**config.mk**
```make
export PLATFORM = asap7
export DESIGN_NAME = glb_read_arbiter
export DESIGN_NICKNAME = d
export VERILOG_FILES = /design/src/rtl/glb_read_arbiter.sv
export SDC_FILE = /design/constraint.sdc
export NUM_CORES = 1
export LEC_CHECK = 0
export BUFFER_PORTS_ARGS = -buffer_cell BUFx4_ASAP7_75t_R
export CAP_MARGIN = 25
export CORE_MARGIN = 2
export CORE_UTILIZATION = 38
export CORNER = TC
export CTS_BUF_LIST = BUFx8_ASAP7_75t_R
export DETAILED_ROUTE_END_ITERATION = 8
export PLACE_DENSITY = 0.83
export SLEW_MARGIN = 0
export SYNTH_ARGS = -nofsm -noshare
export SYNTH_HDL_FRONTEND = slang
export SYNTH_SLANG_ARGS = --single-unit
export TNS_END_PERCENT = 5
```
**constraint.sdc**
```tcl
# times in ps, capacitances in fF
create_clock -name clk -period 450 [get_ports clk]
set_input_delay 22.5 -clock clk [delete_from_list [all_inputs] [get_ports clk]]
set_output_delay 22.5 -clock clk [all_outputs]
set_load 2 [all_outputs]
```
**src/rtl/glb_read_arbiter.sv**
```systemverilog
// Round-robin arbiter sharing the single GLB read port among NoC controllers,
// with bounded burst ownership and one-cycle tagged read-data return.
module glb_read_arbiter #(
  parameter int unsigned NUM_REQ    = 3,
  parameter int unsigned ADDR_WIDTH = 20,
  parameter int unsigned DATA_WIDTH = 16,
  parameter int unsigned MAX_BURST  = 4
) (
  input  logic                          clk,
  input  logic                          reset,
  input  logic [NUM_REQ-1:0]            req,
  input  logic [NUM_REQ*ADDR_WIDTH-1:0] addr_in,
  output logic [NUM_REQ-1:0]            gnt,
  output logic                          glb_re,
  output logic [ADDR_WIDTH-1:0]         glb_addr,
  input  logic [DATA_WIDTH-1:0]         glb_rdata,
  output logic [DATA_WIDTH-1:0]         rdata,
  output logic [NUM_REQ-1:0]            rvalid,
  output logic                          busy
);

  localparam int unsigned OW = (NUM_REQ > 1) ? $clog2(NUM_REQ) : 1;
  localparam int unsigned BW = (MAX_BURST > 1) ? $clog2(MAX_BURST) : 1;
  localparam logic [OW-1:0] OWNER_RST = OW'(NUM_REQ - 1);
  localparam logic [BW-1:0] BURST_TOP = BW'(MAX_BURST - 1);

  logic [OW-1:0]      owner_q, owner_d;
  logic               locked_q, locked_d;
  logic [BW-1:0]      burst_q, burst_d;
  logic [NUM_REQ-1:0] rvalid_q;

  logic [NUM_REQ-1:0] owner_oh;
  logic [NUM_REQ-1:0] others;
  logic [OW-1:0]      gidx;
  logic               grant;
  logic               found;
  int unsigned        idx;

  // Grant decision and next-state: continue the burst, rotate, or go idle.
  always_comb begin
    owner_d  = owner_q;
    locked_d = locked_q;
    burst_d  = burst_q;
    gidx     = owner_q;
    grant    = 1'b0;
    found    = 1'b0;
    idx      = 0;
    owner_oh = '0;
    owner_oh[owner_q] = 1'b1;
    others   = req & ~owner_oh;

    if (reset) begin
      grant = 1'b0;
    end else if (locked_q && req[owner_q] && ((burst_q < BURST_TOP) || (others == '0))) begin
      grant   = 1'b1;
      burst_d = (burst_q == BURST_TOP) ? burst_q : burst_q + BW'(1);
    end else if (|req) begin
      // Search starts just past the owner and wraps back onto it last.
      for (int unsigned k = 1; k <= NUM_REQ; k++) begin
        idx = (32'(owner_q) + k) % NUM_REQ;
        if (!found && req[OW'(idx)]) begin
          found = 1'b1;
          gidx  = OW'(idx);
        end
      end
      grant    = 1'b1;
      owner_d  = gidx;
      burst_d  = '0;
      locked_d = 1'b1;
    end else begin
      locked_d = 1'b0;
      burst_d  = '0;
    end
  end

  always_comb begin
    gnt       = '0;
    gnt[gidx] = grant;
    glb_re    = grant;
    glb_addr  = grant ? addr_in[32'(gidx)*ADDR_WIDTH +: ADDR_WIDTH] : '0;
    rdata     = glb_rdata;
    rvalid    = rvalid_q;
    busy      = (|req) | (|rvalid_q);
  end

  always_ff @(posedge clk) begin
    if (reset) begin
      owner_q  <= OWNER_RST;
      locked_q <= 1'b0;
      burst_q  <= '0;
      rvalid_q <= '0;
    end else begin
      owner_q  <= owner_d;
      locked_q <= locked_d;
      burst_q  <= burst_d;
      rvalid_q <= gnt;
    end
  end

endmodule

```
**asap7_excerpts/config.mk**
```make
# From asap7/config.mk (excerpt)
# The design's config.mk overrides what is set with ?=.
export DONT_USE_CELLS          = *x1p*_ASAP7* *xp*_ASAP7*
export DONT_USE_CELLS          += SDF* ICG*
export IO_PLACER_H             ?= M4
export IO_PLACER_V             ?= M5
export MIN_ROUTING_LAYER       ?= M2
export MIN_CLK_ROUTING_LAYER   ?= M4
export MAX_ROUTING_LAYER       ?= M7
```
**asap7_excerpts/tech.lef**
```lef
# From asap7/lef/asap7_tech_1x_201209.lef (excerpt)
LAYER M2
  TYPE ROUTING ;
  DIRECTION HORIZONTAL ;
  WIDTH 0.018 ;
  PITCH 0.045 0.036 ;
END M2
LAYER M3
  TYPE ROUTING ;
  DIRECTION VERTICAL ;
  PITCH 0.036 ;
  WIDTH 0.018 ;
END M3
LAYER M4
  TYPE ROUTING ;
  DIRECTION HORIZONTAL ;
  PITCH 0.048 ;
  WIDTH 0.024 ;
END M4
LAYER M5
  TYPE ROUTING ;
  DIRECTION VERTICAL ;
  PITCH 0.048 ;
  WIDTH 0.024 ;
END M5
LAYER M6
  TYPE ROUTING ;
  DIRECTION HORIZONTAL ;
  PITCH 0.064 ;
  WIDTH 0.032 ;
END M6
LAYER M7
  TYPE ROUTING ;
  DIRECTION VERTICAL ;
  PITCH 0.064 ;
  WIDTH 0.032 ;
  TYPE ROUTING ;
  DIRECTION VERTICAL ;
END M7
# From asap7/lef/asap7sc7p5t_28_R_1x_220121a.lef (excerpt)
SITE asap7sc7p5t
  CLASS CORE ;
  SIZE 0.054 BY 0.270 ;
END asap7sc7p5t
```
**asap7_excerpts/setRC.tcl**
```tcl
# From asap7/setRC.tcl (excerpt)
# Resistance in kohm and capacitance in fF, per um of wire. Final timing uses extracted values instead.
set_layer_rc -layer M2 -resistance 4.62311E-02 -capacitance 1.84542E-01
set_layer_rc -layer M3 -resistance 3.63251E-02 -capacitance 1.53955E-01
set_layer_rc -layer M4 -resistance 2.03083E-02 -capacitance 1.89434E-01
set_layer_rc -layer M5 -resistance 1.93005E-02 -capacitance 1.71593E-01
set_layer_rc -layer M6 -resistance 1.18619E-02 -capacitance 1.76146E-01
set_layer_rc -layer M7 -resistance 1.25311E-02 -capacitance 1.47030E-01
set_wire_rc -signal -resistance 3.23151E-02 -capacitance 1.73323E-01
set_wire_rc -clock -resistance 5.13971E-02 -capacitance 1.44549E-01
```
**asap7_excerpts/cells.lib**
```liberty
/* Parts of the Liberty data used for synthesis and timing (excerpt, values as in the source). It
   holds, for a selection of cell families, the type with the most instances after synthesis of the
   first run. Some cells of the worst setup path after layout of the first run are included. Delay
   tables are given for some arcs of that path, cut to the rows and columns near its slews and
   loads. Of an arc's conditions, only those that set its delay on the path are kept. Units and
   nominal conditions, the same in each file, are given once. Other cells, attributes and tables are
   omitted. */
/* asap7/lib/NLDM/asap7sc7p5t_AO_RVT_TT_nldm_211120.lib.gz */
library (asap7sc7p5t_AO_RVT_TT_nldm_211120) {
  delay_model : table_lookup;
  capacitive_load_unit (1,ff);
  leakage_power_unit : "1pW";
  time_unit : "1ps";
  voltage_unit : "1V";
  nom_temperature : 25;
  nom_voltage : 0.7;
  operating_conditions (PVT_0P7V_25C) {
    process : 1;
    temperature : 25;
    voltage : 0.7;
  }
  lu_table_template (delay_template_7x7_x1) {
    variable_1 : input_net_transition;
    variable_2 : total_output_net_capacitance;
  }
  cell (AO211x2_ASAP7_75t_R) {
    area : 0.23328;
    pin (Y) {
      direction : output;
      function : "(A1 * A2) + (B) + (C)";
      timing () {
        related_pin : "B";
        timing_sense : positive_unate;
        timing_type : combinational;
        when : "(A1 * !A2 * !C)";
        cell_rise (delay_template_7x7_x1) {
          index_1 ("5, 10, 20, 40");
          index_2 ("2.88, 5.76");
          values ( \
            "26.4972, 32.835", \
            "28.1776, 34.5145", \
            "31.5754, 37.909", \
            "37.9832, 44.3515" \
          );
        }
      }
    }
    pin (A1) {
      direction : input;
      capacitance : 0.904652;
      rise_capacitance : 0.889725;
      fall_capacitance : 0.904652;
    }
    pin (A2) {
      direction : input;
      capacitance : 0.85239;
      rise_capacitance : 0.844793;
      fall_capacitance : 0.85239;
    }
    pin (B) {
      direction : input;
      capacitance : 0.820134;
      rise_capacitance : 0.806436;
      fall_capacitance : 0.820134;
    }
    pin (C) {
      direction : input;
      capacitance : 0.859869;
      rise_capacitance : 0.859869;
      fall_capacitance : 0.858046;
    }
  }
  cell (AO222x2_ASAP7_75t_R) {
    area : 0.17496;
    leakage_power () {
      value : 205.099;
    }
    pin (Y) {
      direction : output;
      function : "(A1 * A2) + (B1 * B2) + (C1 * C2)";
    }
    pin (A1) {
      direction : input;
      capacitance : 0.547959;
      rise_capacitance : 0.540763;
      fall_capacitance : 0.547959;
    }
    pin (A2) {
      direction : input;
      capacitance : 0.514666;
      rise_capacitance : 0.51466;
      fall_capacitance : 0.514666;
    }
    pin (B1) {
      direction : input;
      capacitance : 0.544398;
      rise_capacitance : 0.537763;
      fall_capacitance : 0.544398;
    }
    pin (B2) {
      direction : input;
      capacitance : 0.499046;
      rise_capacitance : 0.499046;
      fall_capacitance : 0.497786;
    }
    pin (C1) {
      direction : input;
      capacitance : 0.589144;
      rise_capacitance : 0.589144;
      fall_capacitance : 0.588244;
    }
    pin (C2) {
      direction : input;
      capacitance : 0.545787;
      rise_capacitance : 0.545787;
      fall_capacitance : 0.538596;
    }
  }
}
/* asap7/lib/NLDM/asap7sc7p5t_INVBUF_RVT_TT_nldm_220122.lib.gz */
library (asap7sc7p5t_INVBUF_RVT_TT_nldm_211120) {
  lu_table_template (delay_template_7x7_x1) {
    variable_1 : input_net_transition;
    variable_2 : total_output_net_capacitance;
  }
  cell (BUFx2_ASAP7_75t_R) {
    area : 0.0729;
    leakage_power () {
      value : 136.426;
    }
    pin (Y) {
      direction : output;
      function : "A";
    }
    pin (A) {
      direction : input;
      capacitance : 0.534279;
      rise_capacitance : 0.534279;
      fall_capacitance : 0.53423;
    }
  }
  cell (BUFx6f_ASAP7_75t_R) {
    area : 0.1458;
    pin (Y) {
      direction : output;
      function : "A";
      timing () {
        related_pin : "A";
        timing_sense : positive_unate;
        timing_type : combinational;
        cell_fall (delay_template_7x7_x1) {
          index_1 ("40, 80, 160");
          index_2 ("2.88, 5.76, 11.52");
          values ( \
            "27.2737, 29.6023, 33.501", \
            "35.5785, 38.1133, 42.1747", \
            "46.8189, 49.6562, 54.0969" \
          );
        }
      }
    }
    pin (A) {
      direction : input;
      capacitance : 1.20287;
      rise_capacitance : 1.20169;
      fall_capacitance : 1.20287;
    }
  }
  cell (INVx1_ASAP7_75t_R) {
    area : 0.04374;
    leakage_power () {
      value : 51.1588;
    }
    pin (Y) {
      direction : output;
      function : "!A";
    }
    pin (A) {
      direction : input;
      capacitance : 0.619928;
      rise_capacitance : 0.619928;
      fall_capacitance : 0.619647;
    }
  }
}
/* asap7/lib/NLDM/asap7sc7p5t_OA_RVT_TT_nldm_211120.lib.gz */
library (asap7sc7p5t_OA_RVT_TT_nldm_211120) {
  cell (OA21x2_ASAP7_75t_R) {
    area : 0.10206;
    leakage_power () {
      value : 177.822;
    }
    pin (Y) {
      direction : output;
      function : "(A1 * B) + (A2 * B)";
    }
    pin (A1) {
      direction : input;
      capacitance : 0.554684;
      rise_capacitance : 0.547145;
      fall_capacitance : 0.554684;
    }
    pin (A2) {
      direction : input;
      capacitance : 0.584891;
      rise_capacitance : 0.583924;
      fall_capacitance : 0.584891;
    }
    pin (B) {
      direction : input;
      capacitance : 0.572654;
      rise_capacitance : 0.572654;
      fall_capacitance : 0.565111;
    }
  }
}
/* asap7/lib/NLDM/asap7sc7p5t_SIMPLE_RVT_TT_nldm_211120.lib.gz */
library (asap7sc7p5t_SIMPLE_RVT_TT_nldm_211120) {
  lu_table_template (delay_template_7x7_x1) {
    variable_1 : input_net_transition;
    variable_2 : total_output_net_capacitance;
  }
  cell (AND3x4_ASAP7_75t_R) {
    area : 0.20412;
    pin (Y) {
      direction : output;
      function : "(A * B * C)";
      timing () {
        related_pin : "B";
        timing_sense : positive_unate;
        timing_type : combinational;
        cell_rise (delay_template_7x7_x1) {
          index_1 ("20, 40");
          index_2 ("5.76, 11.52, 23.04");
          values ( \
            "35.2876, 42.3055, 54.6614", \
            "39.7182, 46.8363, 59.2206" \
          );
        }
      }
    }
    pin (A) {
      direction : input;
      capacitance : 0.994911;
      rise_capacitance : 0.993495;
      fall_capacitance : 0.994911;
    }
    pin (B) {
      direction : input;
      capacitance : 0.952843;
      rise_capacitance : 0.952843;
      fall_capacitance : 0.916372;
    }
    pin (C) {
      direction : input;
      capacitance : 0.984791;
      rise_capacitance : 0.984791;
      fall_capacitance : 0.947261;
    }
  }
  cell (NOR2x2_ASAP7_75t_R) {
    area : 0.1458;
    pin (Y) {
      direction : output;
      function : "(!A * !B)";
      timing () {
        related_pin : "A";
        timing_sense : negative_unate;
        timing_type : combinational;
        cell_fall (delay_template_7x7_x1) {
          index_1 ("20, 40");
          index_2 ("5.76, 11.52, 23.04");
          values ( \
            "21.2654, 30.7164, 49.3939", \
            "27.9938, 37.7915, 56.8479" \
          );
        }
      }
    }
    pin (A) {
      direction : input;
      capacitance : 1.93079;
      rise_capacitance : 1.86264;
      fall_capacitance : 1.93079;
    }
    pin (B) {
      direction : input;
      capacitance : 2.05083;
      rise_capacitance : 2.05083;
      fall_capacitance : 2.04352;
    }
  }
  cell (OR3x2_ASAP7_75t_R) {
    area : 0.10206;
    pin (Y) {
      direction : output;
      function : "(A) + (B) + (C)";
      timing () {
        related_pin : "A";
        timing_sense : positive_unate;
        timing_type : combinational;
        cell_fall (delay_template_7x7_x1) {
          index_1 ("20, 40, 80");
          index_2 ("2.88, 5.76");
          values ( \
            "40.5017, 47.1283", \
            "46.6006, 53.2146", \
            "56.7362, 63.5344" \
          );
        }
      }
    }
    pin (A) {
      direction : input;
      capacitance : 0.59146;
      rise_capacitance : 0.59146;
      fall_capacitance : 0.590717;
    }
    pin (B) {
      direction : input;
      capacitance : 0.551112;
      rise_capacitance : 0.539741;
      fall_capacitance : 0.551112;
    }
    pin (C) {
      direction : input;
      capacitance : 0.58047;
      rise_capacitance : 0.568895;
      fall_capacitance : 0.58047;
    }
  }
}
```
[Yosys cells after proc, flatten, opt, wreduce, memory -nomap -nowiden]
Cells that the tools add are included.
Storage, ports and cells
  register bits after elaboration: 8
  bits of input ports: 81
Operators by class
  add/subtract/negate cells: 4
  $mul: 1
  div/mod/pow operators: 3
  magnitude comparators: 8
  equal/unequal tests: 1
  shift operators: 1
  muxes and demuxes: 30
  bitwise gates (word level): 5
  reductions and logical operators: 13
Operators with widths (count)
  modulo 32 x 2 -> 32 bit (second input constant): 3
  variable part select 60 x 8 -> 20 bit: 1
  two-way mux 20 bit: 1
  two-way mux 1 bit: 17
  less-than comparator 2 x 3 -> 1 bit (second input constant): 5
  two-way mux 2 bit: 6
  binary-select mux 1 bit (select 2 bit): 4
  adder 2 x 2 -> 3 bit (second input constant): 2
  bitwise AND 3 bit: 2
  logical AND 1 bit: 6
  OR reduction 3 bit: 2
  multiplier 2 x 3 -> 5 bit (second input constant): 1
  demux 1 bit (select 2 bit): 2
  >= comparator 2 x 1 -> 1 bit (second input constant): 2
  adder 2 x 1 -> 3 bit (second input constant): 1
  zero test 3 bit: 1
  inverter 3 bit: 1
  adder 2 x 1 -> 2 bit (second input constant): 1
  == test 2 bit (second input constant): 1
  zero test 1 bit: 2
  less-than comparator 2 bit (second input constant): 1
  OR reduction 2 bit: 1
  logical OR 1 bit: 1
  inverter 1 bit: 1
  OR 1 bit: 1

[Logic depth before layout (Yosys ltp)]
Gate-level depths: netlist of the first run.
  depth in word-level cells: 28
  mapped depth: 10
  depth with buffers taken out: 7

[Worst setup path before layout of the first run]
Ideal clock, no wire load.
  path kind: register -> output
  start: register owner_q[1]
  end: output port glb_addr[12]
  arrival time: 316.8 ps
  data required time: 427.5 ps
  path slack: 110.7 ps
  stages on the path, launching flop included: 11
  cells stage by stage: DFFHQNx1 > BUFx6f > OR3x2 > OAI21x1 > AO211x2 > AND3x4 > BUFx12f > NOR2x2 > AND2x4 > BUFx12f > AO222x2
Between the ends
  longest elaborated chain between the ends: 23
  elaborated cells on any way between the ends: 48
  those cells by class: add/sub: 3; mul: 1; div: 3; order compare: 2; shift: 1; mux: 27; bitwise: 2; reduce/logical: 9
RTL lines
  start, declared: line 27  | logic [OW-1:0] owner_q, owner_d;
  start signal, assigned: line 93  | owner_q <= owner_d;
  adder 2 x 1 -> 3 bit: line 60  | idx = (32'(owner_q) + k) % NUM_REQ;
  modulo 32 x 2 -> 32 bit: line 60
  binary-select mux 1 bit (select 2 bit): line 61  | if (!found && req[OW'(idx)]) begin
  two-way mux 1 bit (not written as such): line 61
  two-way mux 1 bit: line 61
  two-way mux 1 bit: line 57  | end else if (|req) begin
  two-way mux 1 bit: line 54  | end else if (locked_q && req[owner_q] && ((burst_q < BURST_TOP) || (others == '0))) begin
  two-way mux 1 bit: line 52  | if (reset) begin
  (+7 left out)
  logical AND 1 bit: line 61
  two-way mux 2 bit: line 61
  two-way mux 2 bit
  two-way mux 2 bit: line 54
  two-way mux 2 bit
  multiplier 2 x 3 -> 5 bit: line 80  | glb_addr = grant ? addr_in[32'(gidx)*ADDR_WIDTH +: ADDR_WIDTH] : '0;
  variable part select 60 x 8 -> 20 bit: line 80
  two-way mux 20 bit *: line 80
  end, declared: line 15  | output logic [ADDR_WIDTH-1:0] glb_addr,
Mark *: on every way between the ends. The rest lies on a longest branch, timed or not. The select of a mux whose other input is x is not followed.

[Final worst setup path of the first run]
  start: register owner_q[1]
  end: output port glb_addr[2]
Same word-level chain as after synthesis.

[Use of the excerpt's cells after synthesis of the first run]
Cells by type
  BUFx2: count 17, area 1.239 um^2
  AO222x2: count 12, area 2.100 um^2
  INVx1: count 11, area 0.481 um^2
  OA21x2: count 9, area 0.919 um^2
  BUFx6f: count 3, area 0.437 um^2
  AO211x2: count 1, area 0.233 um^2
  AND3x4: count 1, area 0.204 um^2
  NOR2x2: count 1, area 0.146 um^2
  OR3x2: count 1, area 0.102 um^2
  other types (25): count 72, area 9.419 um^2
  all cells: count 128, area 15.280 um^2

[Cell delays on the worst setup path of the routed design of the first run]
Extracted parasitics: loads include the wires, and delays are computed at the effective capacitance, not at the whole load.
Start of the path
  path kind: register -> output
  clock arrival at the launching flip-flop: 41.4 ps
Arc by arc
  DFFHQNx2: timing arc CLK to QN, edges rise to fall, wire delay to the input 0.0 ps, input slew 10.1 ps, fanout 8, load capacitance 6.48 fF, arc delay 75.6 ps
  OR3x2: timing arc A to Y, edges fall to fall, wire delay to the input 0.8 ps, input slew 44.1 ps, fanout 3, load capacitance 3.69 fF, arc delay 49.4 ps
  OAI21x1: timing arc A2 to Y, edges fall to rise, wire delay to the input 0.4 ps, input slew 23.2 ps, fanout 1, load capacitance 0.95 fF, arc delay 15.7 ps
  AO211x2: timing arc B to Y, edges rise to rise, wire delay to the input 0.1 ps, input slew 19.4 ps, fanout 4, load capacitance 4.56 fF, arc delay 34.7 ps
  AND3x4: timing arc B to Y, edges rise to rise, wire delay to the input 0.8 ps, input slew 27.7 ps, fanout 9, load capacitance 7.33 fF, arc delay 38.8 ps
  NOR2x2: timing arc A to Y, edges rise to fall, wire delay to the input 0.3 ps, input slew 25.3 ps, fanout 9, load capacitance 9.93 fF, arc delay 29.5 ps
  BUFx6f: timing arc A to Y, edges fall to fall, wire delay to the input 1.0 ps, input slew 46.3 ps, fanout 3, load capacitance 2.30 fF, arc delay 28.1 ps
  AND2x4: timing arc B to Y, edges fall to fall, wire delay to the input 0.1 ps, input slew 8.7 ps, fanout 13, load capacitance 9.47 fF, arc delay 25.4 ps
  AO222x2: timing arc C1 to Y, edges fall to fall, wire delay to the input 1.6 ps, input slew 23.8 ps, fanout 1, load capacitance 0.69 fF, arc delay 42.3 ps
  BUFx4: timing arc A to Y, edges fall to fall, wire delay to the input 0.1 ps, input slew 12.9 ps, fanout 1, load capacitance 2.37 fF, arc delay 28.2 ps
End of the path
  arrival time: 414.4 ps
  data required time: 427.5 ps
  path slack: 13.1 ps

==> run_results.csv, run 1 <==
group,metric,value,unit
drt,via_per_inst,6.580,
setup_path,cp_slowest_stage_delay,76,ps
sta,tightestPinTransition,73.09,ps
pwr,p_per_area,5609,nW/um2
drt,firstDrtPassIters,4,
cells_and_area,syn2layout_area_growth,62.12,%
sta,finalHoldViolations,0,
drt,wl,589,um
cts,clkTransAtPathRegs,10,ps
synth,yosysSeqAreaShare,15.27,%
drt,ant_nets,0,
drt,drt_drc_violations_left,0,
synth,syn_inst,128,
pwr,pwr-share-comb,59.0,%
setup_path,worstPathMaxFanout,13,
global_route,grt_max_degree,15,
pwr,power.share.sequential,19.5,%
setup_path,rr_startpoint,"owner_q[1]",
setup_path,arrival,414,ps
drt,top_layer_used,"M6",
synth,synth_cell_types,34,
setup_path,worst-setup-path-type,"reg -> out",
synth,ys_top_cells_by_area,"DFFHQNx1 (15%), AO222x2 (14%), BUFx2 (8.1%)",
synth,syn-cell-area,15.28,um2
cts,numCtsBuffers,3,
synth,synth-async-reset-ratio,0,%
setup_path,critical-path-top-delay-family,"simple AND/OR/NAND/NOR gates",
synth,ys_warn_count,1,
place,hpwl,513.4,um
cells_and_area,diodes,0,
drt,dr_total_vias,1645,
drt,wl_per_cell,2.356,um
setup_path,cp_num_buf_inv,2,
sta,slew_viol_final,0,
flow_run,drv_cap,0,
sta,period_share,97.09,%
cts,cts_tree,"done",
setup_path,crit_required,428,ps
sta,hold_ws,4.698,ps
place,routabilityCongestion,0.5934,
global_route,grt_pass1_vias,1568,
setup_path,slowest_stage,"DFFHQNx2",
die,rows,22,
synth,avgSynthCellArea,0.1194,um2
die,ios,125,
drt,wl_m3,244,um
sta,tns,0,ps
pwr,ir_worst_vdd,1615,uV
cts,root_buffer,"BUFx8",
die,die_x,10.34,um
cts,numClockSinks,8,
cells_and_area,fin_cells,250,
sta,skew,0.8983,ps
synth,synthTopCellsByCount,"BUFx2 (17), AO222x2 (12), AO21x1 (11), INVx1 (11), OA21x2 (9)",
sta,min_period,436.9,ps
setup_path,cp-startpoint,"owner_q[1]",
sta,rsz0062_at_grt,"no",
die,start_util,41.07,%
pwr,p_leak,24.42,nW
global_route,grt_usage,6.397,%
pwr,power.internal,0.00009567,W
die,core,37.21,um2
pwr,clkPwrFrac,21.5,%
cts,cts.path.max_buffers,2,
die,dieArea,106.9,um2
global_route,gr-total-overflow,0,
worst_hold_path,worst_hold_startpoint,"reset",
sta,setup_viol,0,
global_route,grt_pass1_wl,862,um
cells_and_area,nets,289,
pwr,power_switching_share,31.12,%
place,portBuffers,92,
sta,slew_headroom,77.16,%
synth,syn_nets,209,
setup_path,worstPathCellList,"OR3x2, OAI21x1, AO211x2, AND3x4, NOR2x2, BUFx6f, AND2x4, AO222x2, BUFx4",
synth,yosysTopAreaCell,"DFFHQNx1",
sta,layout_setup_ws,13.08,ps
pwr,p_switching,0.00004324,W
synth,yosysMostFrequentCell,"BUFx2",
setup_path,end_kind,"primary output",
place,dp_slack,45.11,ps
place,placed_cells,240,
setup_path,critPathLaunchType,"register",
cts,htreeDepth,1,
drt,wl_m2,151,um
synth,yosysTopAreaCellShare,15.27,%
die,die_y,10.34,um
cts,clk_latency,41,ps
worst_hold_path,min_path_type,"in -> reg",
drt,wl_m4,88,um
outcome,status,"finished, final reports clean",
drt,drtIter0Drc,39,
cells_and_area,drive_gt1_share,69.42,%
synth,synth-main-ff-cell,"DFFHQNx1",
sta,fmax,2.289,GHz
synth,yosys_register_bits,8,
layer usage:
layer / vias up / track usage [%]
M2: 780 / 9.412
M6: 0 / 0.1710
M5: 8 / 6.718
M7: - / 0
M1: 628 / -
M3: 141 / 11.22
M4: 88 / 4.718
final cells by class:
type / instances / area (um2)
Tap cell: 44 / 1.283
Timing Repair Buffer: 99 / 10.06
Sequential cell: 8 / 2.362
Fill cell: 195 / 12.44
Clock buffer: 3 / 0.5249
Multi-Input combinational cell: 84 / 10.00
Inverter: 12 / 0.5395
registers in the layout, summed over array words and instances (netlist names):
| name | count |
|---|---|
| rvalid | 3 |
| burst_q | 2 |
| owner_q | 2 |
| locked_q | 1 |
power by group through the flow:
stage / clock network (W) / logic (W) / registers, W
finish: 0.0000299 / 0.0000820 / 0.0000270
floorplan: 0 / 0.0000540 / 0.0000254
global route: 0.0000313 / 0.0000855 / 0.0000272
CTS: 0.0000299 / 0.0000777 / 0.0000268
global placement: 0 / 0.0000767 / 0.0000272
detailed placement: 0 / 0.0000774 / 0.0000273
cell families after synthesis:
| kind of cell | synth area share, % |
|---|---|
| AOI/OAI and AO/OA | 42.18 |
| adders and majority gates | 0.8588 |
| buffers and inverters | 19.27 |
| DFF | 15.27 |
| and+or+nand+nor | 22.42 |
per-stage QoR:
stage | total power (W) | utilization [%] | area, um2
after global placement | 0.0001039 | 63.28 | 23.55
after global routing | 0.0001440 | 66.58 | 24.77
final | 0.0001389 | 66.58 | 24.77
after floorplan | 0.00007935 | - | 15.28
after CTS | 0.0001344 | 64.69 | 24.07
after detailed placement | 0.0001047 | 63.28 | 23.55
cells in the final DEF, fill, tap and decap left out, types with 2 or more instances in the layout:
cell type | Yosys | routed
AOI21x1 | 2 | 2
OR2x2 | 2 | 2
BUFx8 | 0 | 3
OA211x2 | 4 | 4
AO32x1 | 8 | 8
DFFHQNx1 | 8 | 6
OA21x2 | 9 | 9
INVx1 | 11 | 11
NOR3x1 | 2 | 2
AO21x1 | 11 | 11
AO222x2 | 12 | 12
NOR2x1 | 8 | 8
OAI21x1 | 3 | 3
NAND2x1 | 6 | 6
BUFx3 | 1 | 6
AND2x2 | 3 | 3
BUFx4 | 0 | 92
DFFHQNx2 | 0 | 2
path summary, 6_finish.rpt:
path / end / slack, ps / cells after the start
max: glb_addr[2] / 13 / 9
min: locked_q / 5 / 2
max reg2reg: rvalid[1] / 130 / 8
min reg2reg: burst_q[0] / 84 / 1
repair_timing:
item / 4_1_cts / 5_1_grt
setup buffers: 0 / 7
setup endpoints to repair: 0 / 13
gates resized for setup: 0 / 2
hold endpoints to repair: 0 / 0
hold buffers: 0 / 0
worst reg2reg max path: stages, from the launching register on:
cell      delay, ps
DFFHQNx2         76
OR3x2            50
OAI21x1          16
AO211x2          35
AND3x4           40
NOR2x2           30
BUFx6f           29
BUFx3            18
NOR3x1           12
No activity file was read; power rests on OpenSTA's default activity.
==> inputs of run 2 (changes only) <==
Settings changed: BUFFER_PORTS_ARGS -buffer_cell BUFx4_ASAP7_75t_R to not set, CORE_UTILIZATION 38 to 63, DONT_BUFFER_PORTS set to 1, PLACE_DENSITY 0.83 to not set, PLACE_DENSITY_LB_ADDON set to 0.15.
==> run_results.csv, run 2 (synthesized netlist as in run 1, its figures left out) <==
group,metric,value,unit
outcome,status,"finished, final reports clean",
drt,drt_drc_violations_left,0,
cells_and_area,fillCellCount,141,
cells_and_area,diodes,0,
global_route,m4_usage,8.630,%
drt,dr_total_vias,1255,
die,ios,125,
pwr,ir_worst_vdd,2985,uV
cells_and_area,syn2layout_area_growth,-4.867,%
sta,rsz0062_at_grt,"no",
die,core,22.31,um2
die,rows,17,
sta,setup_viol,0,
sta,slew_viol_final,0,
global_route,gr-usage-m2,9.425,%
drt,drtIter0Drc,17,
setup_path,critical-path-top-delay-family,"compound AO/OA/AOI/OAI gates",
cts,numClockSinks,8,
drt,wl,445,um
sta,skew,1.107,ps
cells_and_area,mostFrequentLayoutCells,"AO222x2 (12), INVx1 (11), AO21x1 (11), OA21x2 (9)",
global_route,grt_max_degree,15,
cts,clk_latency,42,ps
sta,hold_ws,4.319,ps
place,portBuffers,0,
place,routabilityCongestion,0.5534,
global_route,grt_pass1_wl,617,um
pwr,p_per_area,7076,nW/um2
die,die_x,8.924,um
global_route,grt_usage,6.192,%
cts,htreeDepth,1,
die,dieArea,79.64,um2
cts,cts_tree,"done",
die,die_y,8.924,um
setup_path,worstPathMaxFanout,14,
pwr,p_leak,11.28,nW
drt,wl_per_cell,3.112,um
flow_run,drv_cap,0,
drt,firstDrtPassIters,4,
cells_and_area,nets,192,
worst_hold_path,min_path_type,"in -> reg",
cells_and_area,drive_gt1_share,40.37,%
sta,finalHoldViolations,0,
setup_path,worst-setup-path-type,"reg -> out",
sta,tightestPinTransition,98.42,ps
sta,period_share,96.71,%
setup_path,slowest_stage,"DFFHQNx1",
setup_path,crit_required,428,ps
setup_path,arrival,413,ps
cells_and_area,largest_register_ffs,3,
die,start_util,68.50,%
cells_and_area,mostFrequentLayoutCell,"AO222x2",
setup_path,critPathLaunchType,"register",
cts,cts.path.max_buffers,2,
drt,ant_nets,0,
setup_path,cp_num_buf_inv,0,
global_route,gr-total-overflow,0,
global_route,grt_pass1_vias,1141,
sta,min_period,435.2,ps
sta,slew_headroom,69.24,%
setup_path,cp_slowest_stage_delay,90,ps
global_route,m3_usage,8.646,%
cts,clkTransAtPathRegs,10,ps
setup_path,worstPathCellList,"NAND2x1, OA211x2, OAI21x1, AOI21x1, NOR2x2, NOR3x2, AO222x2",
sta,tns,0,ps
sta,fmax,2.298,GHz
place,hpwl,395.1,um
global_route,busiest_layer,"M2",
cts,numCtsBuffers,3,
cts,root_buffer,"BUFx8",
setup_path,end_kind,"primary output",
setup_path,regToRegSetupSlack,136,ps
drt,via_per_inst,8.776,
-- run 2: cell count changes in the layout (fill, tap and decap cells not counted) --
cell and change:
DFFHQNx1 +2, BUFx2 +2, DFFHQNx2 -2, BUFx3 -6
BUFx4 -92, BUFx6f -1
-- run 2: through the flow --
step | instance area [um2] | util (%) | cells | worst slack (ps) | total power, W
global placement | 13.87 | 62.16 | 138 | 68.68 | 0.00007270
finish | 14.54 | 65.16 | 143 | 14.80 | 0.0001029
global route | 14.54 | 65.16 | 143 | 3.716 | 0.0001061
CTS | 14.54 | 65.16 | 143 | 18.72 | 0.0001034
detailed placement | 13.87 | 62.16 | 138 | 62.87 | 0.00007308
floorplan | 15.28 | - | 128 | 110.7 | 0.00007935
-- run 2: cell type report --
type                       instances  area, um2  share of cell area [%]
sequential                         8      2.333                   16.05
inverter                          12     0.5395                   3.711
timing repair buffer               2     0.1458                   1.003
clock buffer                       3     0.5249                   3.611
tap                               34     0.9914                   6.820
multi-input combinational         84      10.00                   68.81
-- run 2: worst paths after layout --
kind              start      endpoint  cells after the start
min               reset    owner_q[1]                      2
max reg2reg  owner_q[0]     rvalid[2]                      6
min reg2reg  burst_q[0]    burst_q[0]                      1
max          owner_q[0]  glb_addr[15]                      7
-- run 2: power by group --
part	switching, W	internal (W)	leakage (nW)
clock network	0.00000748	0.0000225	0.716
logic	0.0000263	0.0000198	8.77
registers	0.00000284	0.0000240	1.80
-- run 2: timing repair --
action                                 CTS  global route
endpoints found under the hold margin    2             0
setup buffers                            0             0
gates resized for setup                  0             0
hold buffers                             2             0
-- run 2: layer usage --
metal	share of wire [%]	wire, um
M7	0	0
M4	27	118
M2	26	116
M3	31	136
M5	16	72
M6	0.22	1
==> inputs of run 3 (changes only) <==
Settings changed: BUFFER_PORTS_ARGS set to -buffer_cell BUFx4_ASAP7_75t_R, CORE_UTILIZATION 63 to 38, DONT_BUFFER_PORTS 1 to not set, REMOVE_ABC_BUFFERS set to 1.
==> run_results.csv, run 3 (synthesized netlist as in run 1, its figures left out) <==
group,metric,value,unit
outcome,status,"finished, final reports clean",
die,core,37.21,um2
die,start_util,41.07,%
setup_path,r2r_cells,7,
setup_path,crit_end,"glb_addr[9]",
sta,setup_viol,0,
setup_path,critical_path_depth,8,
drt,firstDrtPassIters,2,
cts,root_buffer,"BUFx8",
setup_path,worst-setup-path-type,"reg -> out",
setup_path,worstPathMaxFanout,14,
cts,cts.path.max_buffers,2,
setup_path,regToRegSetupSlack,141,ps
place,dp_slack,43.72,ps
cells_and_area,nets,285,
sta,tns,0,ps
drt,drtIter0Drc,48,
die,die_y,10.34,um
die,rows,22,
cts,numCtsBuffers,3,
worst_hold_path,min_path_type,"in -> reg",
setup_path,worstPathCellList,"OR3x2, OAI21x1, AO211x2, AOI21x1, NOR2x2, NOR3x2, AO222x2, BUFx4",
sta,hold_ws,5.544,ps
setup_path,critical-path-top-delay-family,"compound AO/OA/AOI/OAI gates",
pwr,p_total,0.0001370,W
sta,min_period,434.5,ps
cells_and_area,diodes,0,
global_route,gr-total-overflow,0,
cells_and_area,mostFrequentLayoutCells,"BUFx4 (92), AO222x2 (12), INVx1 (11), AO21x1 (11), OA21x2 (9)",
place,portBuffers,92,
sta,finalHoldViolations,0,
drt,ant_nets,0,
place,routabilityCongestion,0.5599,
cells_and_area,drive_gt1_share,68.81,%
pwr,p_leak,23.97,nW
place,hpwl,545.5,um
global_route,grt_max_degree,15,
setup_path,end_kind,"primary output",
sta,rsz0062_at_grt,"no",
setup_path,critPathLaunchType,"register",
die,ios,125,
pwr,p_per_area,5609,nW/um2
setup_path,crit_required,428,ps
sta,slew_viol_final,0,
sta,layout_setup_ws,15.53,ps
cells_and_area,fillCellCount,214,
drt,wl,607,um
flow_run,drv_cap,0,
cts,cts_tree,"done",
drt,dr_total_vias,1617,
cts,htreeDepth,1,
sta,slew_headroom,77.83,%
cts,clk_latency,41,ps
drt,wl_per_cell,2.467,um
die,die_x,10.34,um
setup_path,cp_num_buf_inv,1,
cells_and_area,mostFrequentLayoutCell,"BUFx4",
setup_path,rr_startpoint,"owner_q[0]",
sta,tightestPinTransition,70.93,ps
drt,via_per_inst,6.573,
sta,fmax,2.302,GHz
drt,drt_drc_violations_left,0,
pwr,ir_worst_vdd,1611,uV
setup_path,arrival,412,ps
setup_path,cp_slowest_stage_delay,75,ps
sta,period_share,96.55,%
global_route,grt_usage,6.635,%
cts,hold_buffers,0,
setup_path,r2r-end,"rvalid[1]",
cells_and_area,largest_register_ffs,3,
cts,numClockSinks,8,
cells_and_area,fin_cells,246,
setup_path,cp-startpoint,"owner_q[1]",
cts,clkTransAtPathRegs,10,ps
sta,skew,0.7066,ps
die,dieArea,106.9,um2
cells_and_area,syn2layout_area_growth,59.83,%
place,placed_cells,240,
global_route,grt_pass1_vias,1634,
setup_path,slowest_stage,"DFFHQNx2",
global_route,grt_pass1_wl,890,um
-- run 3: worst min path at each step --
stage	endpoint	start	cells after the start	slack, ps
2_1_floorplan	locked_q	reset	1	20
3_3_place_gp	rdata[0]	glb_rdata[0]	0	45
3_5_place_dp	rdata[0]	glb_rdata[0]	0	45
4_1_cts	locked_q	reset	2	5
5_1_grt	locked_q	reset	2	6
6_report	locked_q	reset	2	6
-- run 3: final cells by class --
type / count / area, um2 / area share (%)
multi-input cells: 84 / 10.00 / 40.96
inverters: 12 / 0.5395 / 2.209
clock buffers: 3 / 0.5249 / 2.149
repair buffers: 95 / 9.710 / 39.76
well taps: 44 / 1.283 / 5.254
flip-flops and latches: 8 / 2.362 / 9.672
-- run 3: worst reg2reg max path: cells and delay by family, from the launching register on --
family | cells | stage delay [ps]
flip-flops | 1 | 82
buffers and inverters | 1 | 32
AO/OA/AOI/OAI | 3 | 98
AND/OR/NAND/NOR | 3 | 83
-- run 3: through the flow --
stage               utilization, %  cell area, um2
detailed placement           63.28           23.55
CTS                          64.73           24.09
floorplan                        -           12.87
global placement             63.28           23.55
finish                       65.63           24.42
global route                 65.63           24.42
-- run 3: what timing repair did --
action | 4_1_cts | 5_1_grt
setup buffers | 0 | 3
setup endpoints to repair | 3 | 12
resized for setup | 1 | 1
pin swaps | 0 | 1
-- run 3: routing by layer --
metal  vias to the layer above  wire length [um]  global-route usage (%)
M7                           -                 0                       0
M6                           0                10                  0.9692
M5                          14               117                   6.985
M4                          97               120                   7.949
M3                         145               227                   10.60
M2                         741               131                   7.843
M1                         620                 -                       -
-- run 3: where the power goes --
part	switching, W	leakage [nW]	internal (W)
clock	0.00000771	0.716	0.0000225
combinational	0.0000326	21.4	0.0000472
sequential	0.00000286	1.90	0.0000241
